<file path="src/rtl/iter_alu.sv">
// ---------------------------------------------------------------------------
// iter_alu -- small integer ALU with a multi-cycle multiply/divide unit.
//
// Single-cycle operations (ADD, SUB, AND, OR, XOR, LSL, LSR, unknown opcodes,
// MUL by zero, DIV by zero) register their result on the accepting edge, so
// done pulses in the following cycle and a new request can be issued every
// cycle. MUL (shift-add) and DIV (restoring) iterate one bit per cycle for
// WIDTH cycles while busy is high. done rises in the first cycle after busy
// falls, and a new request may be accepted on that same edge.
//
// Handshake: a request is accepted on a rising edge where start=1 and
// busy=0. op/rs/rt are sampled only on that edge. A start seen while busy=1
// is dropped, not queued. done is a one-cycle pulse per accepted request.
// rd/rd_hi/div_by_zero hold their value until the next done.
//
// Ports:
//   clk          in   clock, all state updates on the rising edge
//   rst          in   asynchronous active-high reset
//   start        in   request strobe
//   op           in   opcode (0 ADD,1 SUB,2 AND,3 OR,4 XOR,5 LSL,6 LSR,7 MUL,8 DIV)
//   rs           in   first operand / dividend
//   rt           in   second operand / shift amount / divisor
//   busy         out  high while MUL/DIV iterates
//   done         out  one-cycle result-valid pulse
//   rd           out  primary result (sum, low product, quotient, ...)
//   rd_hi        out  secondary result (carry/borrow, high product, remainder)
//   div_by_zero  out  set with done for DIV by zero, cleared otherwise
//   dbg_state_o  out  current FSM state (0 IDLE, 1 RUN)
// ---------------------------------------------------------------------------
module iter_alu #(
    parameter int WIDTH    = 16,
    parameter int OP_WIDTH = 4
) (
    input  logic                clk,
    input  logic                rst,
    input  logic                start,
    input  logic [OP_WIDTH-1:0] op,
    input  logic [WIDTH-1:0]    rs,
    input  logic [WIDTH-1:0]    rt,
    output logic                busy,
    output logic                done,
    output logic [WIDTH-1:0]    rd,
    output logic [WIDTH-1:0]    rd_hi,
    output logic                div_by_zero,
    output logic                dbg_state_o
);

    localparam int CNT_W = $clog2(WIDTH) + 1;

    localparam logic [OP_WIDTH-1:0] OP_ADD = OP_WIDTH'(0);
    localparam logic [OP_WIDTH-1:0] OP_SUB = OP_WIDTH'(1);
    localparam logic [OP_WIDTH-1:0] OP_AND = OP_WIDTH'(2);
    localparam logic [OP_WIDTH-1:0] OP_OR  = OP_WIDTH'(3);
    localparam logic [OP_WIDTH-1:0] OP_XOR = OP_WIDTH'(4);
    localparam logic [OP_WIDTH-1:0] OP_LSL = OP_WIDTH'(5);
    localparam logic [OP_WIDTH-1:0] OP_LSR = OP_WIDTH'(6);
    localparam logic [OP_WIDTH-1:0] OP_MUL = OP_WIDTH'(7);
    localparam logic [OP_WIDTH-1:0] OP_DIV = OP_WIDTH'(8);

    // Counter value seen on the edge that performs the final iteration.
    localparam logic [CNT_W-1:0] LAST_ITER   = CNT_W'(WIDTH - 1);
    // Shift amounts at or above this value flush the operand completely.
    localparam logic [WIDTH-1:0] SHIFT_LIMIT = WIDTH'(WIDTH);

    typedef enum logic {
        S_IDLE = 1'b0,
        S_RUN  = 1'b1
    } state_t;

    // -----------------------------------------------------------------------
    // State
    // -----------------------------------------------------------------------
    state_t             state_q, state_d;
    logic [CNT_W-1:0]   cnt_q, cnt_d;
    logic               is_div_q, is_div_d;
    logic [WIDTH-1:0]   opa_q, opa_d;    // multiplicand or divisor
    logic [WIDTH-1:0]   acc_q, acc_d;    // product high half or partial remainder
    logic [WIDTH-1:0]   lo_q, lo_d;      // multiplier/product low or dividend/quotient
    logic [WIDTH-1:0]   rd_q, rd_d;
    logic [WIDTH-1:0]   rd_hi_q, rd_hi_d;
    logic               dbz_q, dbz_d;
    logic               done_q, done_d;

    // -----------------------------------------------------------------------
    // Single-cycle datapath (operates on the live inputs)
    // -----------------------------------------------------------------------
    logic [WIDTH:0]     add_full;
    logic [WIDTH:0]     sub_full;
    logic [WIDTH-1:0]   alu_lo;
    logic [WIDTH-1:0]   alu_hi;
    logic               alu_dbz;
    logic               alu_iter;        // request needs the iterative unit

    assign add_full = {1'b0, rs} + {1'b0, rt};
    // Bit WIDTH of the difference is the borrow (set when rs < rt).
    assign sub_full = {1'b0, rs} - {1'b0, rt};

    always_comb begin
        alu_lo   = '0;
        alu_hi   = '0;
        alu_dbz  = 1'b0;
        alu_iter = 1'b0;
        case (op)
            OP_ADD: begin
                alu_lo = add_full[WIDTH-1:0];
                alu_hi = WIDTH'(add_full[WIDTH]);
            end
            OP_SUB: begin
                alu_lo = sub_full[WIDTH-1:0];
                alu_hi = WIDTH'(sub_full[WIDTH]);
            end
            OP_AND: alu_lo = rs & rt;
            OP_OR:  alu_lo = rs | rt;
            OP_XOR: alu_lo = rs ^ rt;
            OP_LSL: begin
                if (rt < SHIFT_LIMIT) alu_lo = rs << rt;
            end
            OP_LSR: begin
                if (rt < SHIFT_LIMIT) alu_lo = rs >> rt;
            end
            OP_MUL: begin
                // A zero multiplier needs no iteration: product is zero.
                alu_iter = (rt != '0);
            end
            OP_DIV: begin
                if (rt == '0) begin
                    alu_lo  = '1;
                    alu_hi  = rs;
                    alu_dbz = 1'b1;
                end else begin
                    alu_iter = 1'b1;
                end
            end
            default: ;  // unknown opcode: zero result
        endcase
    end

    // -----------------------------------------------------------------------
    // One iteration step of each multi-cycle algorithm
    // -----------------------------------------------------------------------
    logic [WIDTH:0]     mul_sum;
    logic [WIDTH-1:0]   mul_acc_n;
    logic [WIDTH-1:0]   mul_lo_n;
    logic [WIDTH:0]     div_shift;
    logic [WIDTH:0]     div_trial;
    logic               div_fits;
    logic [WIDTH-1:0]   div_acc_n;
    logic [WIDTH-1:0]   div_lo_n;

    // Shift-add: add the multiplicand when the current multiplier LSB is
    // set, then shift {carry, acc, lo} right by one. After WIDTH steps
    // {acc, lo} holds the full product.
    assign mul_sum   = {1'b0, acc_q} + (lo_q[0] ? {1'b0, opa_q} : '0);
    assign mul_acc_n = mul_sum[WIDTH:1];
    assign mul_lo_n  = {mul_sum[0], lo_q[WIDTH-1:1]};

    // Restoring division: shift the next dividend bit into the remainder
    // and try subtracting the divisor. The shifted remainder needs WIDTH+1
    // bits; a set top bit of the trial difference means it went negative.
    assign div_shift = {acc_q, lo_q[WIDTH-1]};
    assign div_trial = div_shift - {1'b0, opa_q};
    assign div_fits  = ~div_trial[WIDTH];
    assign div_acc_n = div_fits ? div_trial[WIDTH-1:0] : div_shift[WIDTH-1:0];
    assign div_lo_n  = {lo_q[WIDTH-2:0], div_fits};

    // -----------------------------------------------------------------------
    // FSM next-state and datapath control
    // -----------------------------------------------------------------------
    always_comb begin
        state_d  = state_q;
        cnt_d    = cnt_q;
        is_div_d = is_div_q;
        opa_d    = opa_q;
        acc_d    = acc_q;
        lo_d     = lo_q;
        rd_d     = rd_q;
        rd_hi_d  = rd_hi_q;
        dbz_d    = dbz_q;
        done_d   = 1'b0;

        case (state_q)
            S_IDLE: begin
                if (start) begin
                    if (alu_iter) begin
                        state_d  = S_RUN;
                        cnt_d    = '0;
                        is_div_d = (op == OP_DIV);
                        acc_d    = '0;
                        if (op == OP_DIV) begin
                            opa_d = rt;
                            lo_d  = rs;
                        end else begin
                            opa_d = rs;
                            lo_d  = rt;
                        end
                    end else begin
                        rd_d    = alu_lo;
                        rd_hi_d = alu_hi;
                        dbz_d   = alu_dbz;
                        done_d  = 1'b1;
                    end
                end
            end
            S_RUN: begin
                acc_d = is_div_q ? div_acc_n : mul_acc_n;
                lo_d  = is_div_q ? div_lo_n  : mul_lo_n;
                cnt_d = cnt_q + CNT_W'(1);
                if (cnt_q == LAST_ITER) begin
                    // Final step: publish the result straight from the
                    // step logic so done lines up with busy falling.
                    state_d = S_IDLE;
                    cnt_d   = '0;
                    rd_d    = is_div_q ? div_lo_n  : mul_lo_n;
                    rd_hi_d = is_div_q ? div_acc_n : mul_acc_n;
                    dbz_d   = 1'b0;
                    done_d  = 1'b1;
                end
            end
            default: state_d = S_IDLE;
        endcase
    end

    // -----------------------------------------------------------------------
    // Registers
    // -----------------------------------------------------------------------
    always_ff @(posedge clk or posedge rst) begin
        if (rst) begin
            state_q  <= S_IDLE;
            cnt_q    <= '0;
            is_div_q <= 1'b0;
            opa_q    <= '0;
            acc_q    <= '0;
            lo_q     <= '0;
            rd_q     <= '0;
            rd_hi_q  <= '0;
            dbz_q    <= 1'b0;
            done_q   <= 1'b0;
        end else begin
            state_q  <= state_d;
            cnt_q    <= cnt_d;
            is_div_q <= is_div_d;
            opa_q    <= opa_d;
            acc_q    <= acc_d;
            lo_q     <= lo_d;
            rd_q     <= rd_d;
            rd_hi_q  <= rd_hi_d;
            dbz_q    <= dbz_d;
            done_q   <= done_d;
        end
    end

    // -----------------------------------------------------------------------
    // Outputs
    // -----------------------------------------------------------------------
    assign busy        = (state_q == S_RUN);
    assign done        = done_q;
    assign rd          = rd_q;
    assign rd_hi       = rd_hi_q;
    assign div_by_zero = dbz_q;
    assign dbg_state_o = state_q;

endmodule

</file>
<file path="config.mk">
export PLATFORM = asap7
export DESIGN_NAME = iter_alu
export DESIGN_NICKNAME = d
export VERILOG_FILES = /design/src/rtl/iter_alu.sv
export SDC_FILE = /design/constraint.sdc
export NUM_CORES = 1
export LEC_CHECK = 0
export ABC_AREA = 1
export BUFFER_PORTS_ARGS = -buffer_cell BUFx2_ASAP7_75t_R
export CAP_MARGIN = 10
export CELL_PAD_IN_SITES_DETAIL_PLACEMENT = 2
export CELL_PAD_IN_SITES_GLOBAL_PLACEMENT = 2
export CORE_MARGIN = 1
export CORE_UTILIZATION = 40
export CORNER = BC
export CTS_CLUSTER_DIAMETER = 25
export DETAILED_ROUTE_END_ITERATION = 7
export GPL_TIMING_DRIVEN = 1
export PLACE_DENSITY = 0.86
export REMOVE_ABC_BUFFERS = 1
export SYNTH_ARGS = -nofsm -noshare
export SYNTH_HDL_FRONTEND = slang
export SYNTH_SLANG_ARGS = --single-unit
</file>
<file path="constraint.sdc">
# times in ps, capacitances in fF
create_clock -name clk -period 350 [get_ports clk]
set_clock_uncertainty 10 [all_clocks]
set_input_delay 17.5 -clock clk [delete_from_list [all_inputs] [get_ports clk]]
set_output_delay 17.5 -clock clk [all_outputs]
set_load 2 [all_outputs]
</file>
; Word-level counts from Yosys, hierarchy flattened
; Cells that the tools add are included.
[op_classes]
add_sub_neg = 5
order_cmp = 1
eq_ne = 13
n_shift = 2
muxes = 46
bitwise_logic = 5
reduce_logical = 6
[ops]
columns = op, n
row1 = $mux 16, 20
row2 = $pmux 16 s2, 4
row3 = $pmux 16 s8, 1
row4 = $pmux 16 s3, 1
row5 = $add 16x16->17, 2
row6 = $sub 16x16->17, 1
row7 = $sub 17x16->17, 1
row8 = $and 16x16->16, 1
row9 = $eq 4x3->1 const B, 4
row10 = $logic_not 16->1, 1
row11 = $lt 16x5->1 const B, 1
row12 = $or 16x16->16, 1
row13 = $reduce_bool 16->1, 1
row14 = $shl 16x16->16, 1
row15 = $shr 16x16->16, 1
row16 = $xor 16x16->16, 1
row17 = $mux 5, 3
row18 = $mux 1, 12
row19 = $pmux 5 s2, 1
row20 = $eq 4x2->1 const B, 2
row21 = $pmux 1 s2, 4
row22 = $ne 2x2->1 const B, 3
row23 = $reduce_and 3->1, 2
row24 = $add 5x1->5 const B, 1
row25 = 7 further kinds, 8
[word_totals]
regBits = 89
in_bits = 39
out_inout_bits = 36
wordCells = 88

; Logic depth before layout (Yosys ltp)
[logic_depth]
word_depth = 6
ltp_mapped = 16
depth_no_buf = 15

; Worst setup path after synthesis
; No wires, ideal clock.
[synth_path]
kind = input-to-reg
from = input port rt[0]
to = register rd_q[9] (netlist: rd[9])
setup_time_ps = 15.0
t_arrival_ps = 301.2
required_time_ps = 325.0
path_slack_ps = 23.8
path_stages = 16
path_buffers = 1
path_cell_list = INVx1 BUFx2 NOR2x1 FAx1 INVx1 FAx1 MAJx2 AO21x1 NAND2x1 NAND2x1 AO21x1 XOR2x2 OA21x2 NAND2x1 OAI21x1 AOI21x1
[synth_between]
elab_chain_cells = 6
elab_cells_between_ends = 18
classes_between = add/sub (2) / order compare (1) / eq/ne (1) / shift (2) / mux (9) / reduce/logical (3)
[synth_rtl]
columns = item, line
row1 = from (decl), 39  ; input logic [WIDTH-1:0] rt,
row2 = $lt 16x5->1 (tied with other cells), "116, 119"
row3 = "$mux 16, on equally long branches", "119, 116, 126"
row4 = $pmux 16 s8, 103  ; case (op)
row5 = $mux 16, 184  ; if (alu_iter) begin
row6 = $mux 16, 183  ; if (start) begin
row7 = $pmux 16 s2, 181  ; case (state_q)
row8 = to (signal assigned), 245  ; rd_q <= rd_d;
row9 = to (decl), 79  ; logic [WIDTH-1:0] rd_q, rd_d;
; Parallel ways exist; a longest one is shown, timed or not. The select of a mux whose other input is x is not followed.
; A chain may end at the register's enable or synchronous reset.

; Worst setup path after layout
[layout_path]
from = register lo_q[15]
to = register rd_hi_q[3] (netlist: rd_hi[3])
[layout_between]
elab_chain_cells = 5
[layout_rtl]
columns = item, line
row1 = from (decl), 78  ; logic [WIDTH-1:0] lo_q, lo_d;
row2 = from (signal assigned), 244  ; lo_q <= lo_d;
row3 = $sub 17x16->17, 161  ; assign div_trial = div_shift - {1'b0, opa_q};
row4 = $mux 16, 163  ; assign div_acc_n = div_fits ? div_trial[WIDTH-1:0] : div_shift[WIDTH-1:0];
row5 = $mux 16, 214  ; rd_hi_d = is_div_q ? div_acc_n : mul_acc_n;
row6 = $mux 16, 208  ; if (cnt_q == LAST_ITER) begin
row7 = $pmux 16 s2, 181
row8 = to (signal assigned), 246  ; rd_hi_q <= rd_hi_d;
row9 = to (decl), 80  ; logic [WIDTH-1:0] rd_hi_q, rd_hi_d;
; No other way between the ends. The select of a mux whose other input is x is not followed.

==> results by group <==
STA
  – Time the worst path needs with I/O delays and setup: 333 ps
  – Finish-stage setup viols: 0
  – Slew Viols, Final: 0
  – Peak Freq: 3.00 GHz
  – Worst slew pin tran: 168 ps
  – Max-slew headroom: 0.476
  – Period utilization: 0.951
  – Final hold vios: 1
  – RSZ-0062 raised after global routing: no
  – Hold WS: -1.15 ps
  – Final WS setup: 17.2 ps

Power and ir drop
  – VDD IR max: 7.12 mV
  – Power Dens Cells: 20300 nW/µm²
  – Clock network fraction of total power: 0.059
  – Leakage: 112 nW
  – Internal Power: 1.88 mW
  – Switch share: 0.520
  – Psw: 2.03 mW
  – Combinational share of power: 0.735
  – Reg power frac: 0.205

GRT
  – Vias in the first global route: 14259
  – Overall global routing resource usage: 0.126
  – First-pass GRT wire length: 8400 µm
  – Grt total ovfl: 0
  – Largest net degree at the start of global routing: 90

Clock tree
  – H-tree levels: 3
  – Sinks on Clock Net: 89
  – CTS tree: built
  – Worst skew pair latency: 51 ps
  – Clock-pin slew on the worst setup and hold paths: 23 ps
  – Post CTS Setup Buffer Count: 0
  – CTS Buffer Depth: 2
  – Root Buffer: BUFx4
  – Num CTS Buffers: 9

Floorplanning
  – Die Ht: 23.2 µm
  – Die area: 539 µm²
  – Row Count: 78
  – Core box area: 446 µm²
  – I/O pins: 75
  – Initial Util: 0.404
  – Die W: 23.2 µm

Placed design
  – Placed insts: 1884
  – I/O Buffers: 74
  – DPL Wire Length: 4500 µm
  – GP Congestion: 0.624
  – Post-Place Worst Slack: 26.2 ps

Routing
  – Drt first pass iters: 4
  – Final wirelength: 5610 µm
  – Post-DRT Antenna Nets: 0
  – Via count: 14993
  – Detailed Route Iter0 Violations: 280
  – Vias per inst: 7.78
  – Drc violations: 0
  – Wire length per cell: 2.91 µm

Layout
  – Antenna cell count: 0
  – Area Overhead vs Synth: 7.15%
  – Util after Layout: 0.432
  – Layout Nets: 1812
  – Final Non-Filler Cells: 1928
  – Proportion of layout cells with a drive suffix above 1: 0.243

Synth
  – Synth warn: 1
  – Cells after synthesis: 1621
  – Synth area leader: DFFASRHQNx1
  – Mapped Area: 180 µm²
  – Ys async rst share: 1.00
  – Area contributors post-synth: DFFASRHQNx1 (19%), AOI21x1 (11%), OAI21x1 (10%), AO21x1 (8.5%), NAND2x1 (7.7%)
  – Most frequent cells after synthesis: INVx1 (237), AO21x1 (174), AOI21x1 (169)
  – Yosys top cell area share: 0.188
  – Post-Syn Area per Cell: 0.111 µm²
  – Seq cells post-synth: 89
  – Most common cell in the netlist: INVx1
  – Cell variety after synth: 48
  – Synth Flop Type: DFFASRHQNx1
  – Sequential share of the synthesized area: 0.188

Setup path
  – Critical path's slowest cell: DFFASRHQNx1
  – Worst setup EP type: flip-flop
  – Largest stage delay on the critical path: 53 ps
  – Crit path kind: reg -> reg
  – Crit-path most repeated cell: OAI21x1
  – Worst Path Arrival: 359 ps
  – Cell Chain, Critical Path: INVx1 > NOR2x1 > FAx1 > NAND3x2 > INVx1 > OAI21x1 > AOI21x1 > OAI21x1 > NAND2x2 > INVx6 > NAND2x1 > NOR2x1 > OAI21x1 > OAI21x1
  – Req. time, crit path: 376 ps
  – Crit path launch type: flip-flop
  – Max FO, Critical Path: 13

Outcome
  – Status: complete, but fails checks
  – Failing checks: hold timing

Min path
  – Worst Hold Class: in -> async

Run
  – Max-Cap Viols: 0
[worst max-delay path, delay by kind of cell, from the launching register on]
family / cells / cell delay (ps)
simple gates: 5 / 96
compound gates: 5 / 70
flops: 1 / 53
buf+inv: 3 / 52
fa+ha+maj: 1 / 32
[cell families after synthesis]
group | share of synthesized area
AOI/OAI and AO/OA | 0.377
buffers and inverters | 0.102
adders and majority gates | 0.0119
DFF | 0.188
other | 0.000243
and+or+nand+nor | 0.270
xor gates and xnor gates | 0.0511
[worst paths after layout]
path	start	endpoint	slack, ps	cells past startpoint
max	lo_q[15]$_DFFE_PP0P_	rd_hi[3]$_DFFE_PP0P_	17	14
min	rst	rd_hi[5]$_DFFE_PP0P_	-1	5
max reg2reg	lo_q[15]$_DFFE_PP0P_	rd_hi[3]$_DFFE_PP0P_	17	14
min reg2reg	cnt_q[4]$_DFFE_PP0P_	cnt_q[4]$_DFFE_PP0P_	29	1
max in group asynchronous	rst	lo_q[12]$_DFFE_PP0P_	277	5
min in group clk	rs[14]	rd_hi[14]$_DFFE_PP0P_	2	5
[metrics by stage]
stage	instance area (µm²)	setup TNS [ps]	power [mW]
detailed placement	189	0	3.68
floorplan	176	-9306	3.24
global route	193	0	4.06
finish	193	0	3.91
CTS	193	0	3.92
global placement	189	0	3.63
[power by group through the flow]
stage / Clock (mW) / Sequential (mW) / Combinational, mW
after floorplan: 0 / 0.820 / 2.42
after CTS: 0.233 / 0.803 / 2.88
after global routing: 0.245 / 0.816 / 3.00
final: 0.232 / 0.803 / 2.88
after global placement: 0 / 0.809 / 2.82
after detailed placement: 0 / 0.814 / 2.86
[registers in the layout, indices dropped and copies added (netlist names)]
signal and count:
acc_q 16, lo_q 16, opa_q 16, rd 16
rd_hi 16, cnt_q 5, busy 1, div_by_zero 1
done 1, is_div_q 1
[cell usage in the layout (no fill, tap or decap), types with 36 or more instances in the layout]
cell / n
XOR2x2: 36
INVx1: 236
OAI21x1: 158
BUFx2: 103
AND3x1: 40
TIEHIx1: 89
AOI21x1: 169
DFFASRHQNx1: 89
AO21x1: 174
AND2x2: 88
OA21x2: 55
NAND2x1: 159
NOR2x1: 148
[routing by layer]
metal | wire length [µm] | GRT usage
M2 | 2060 | 0.286
M3 | 2990 | 0.281
M4 | 448 | 0.0167
M5 | 106 | 0.0192
M6 | 0 | 0
M7 | 0 | 0
[timing repair]
action | in CTS | in global routing
endpoints found under the setup margin | 0 | 0
hold buffers | 27 | 1
endpoints found under the hold margin | 77 | 1
gates resized for setup | 0 | 0
[cell type report]
| class | instances | area, µm² |
|---|---|---|
| tap | 156 | 4.55 |
| timing repair buffer | 130 | 10.2 |
| sequential | 89 | 33.7 |
| multi-input combinational | 1202 | 128 |
| fill | 3034 | 253 |
| inverter | 246 | 11.0 |
| clock buffer | 11 | 1.17 |
| tie | 89 | 3.89 |
| clock inverter | 5 | 0.452 |
Note: power is estimated with default switching activity, not from simulation.
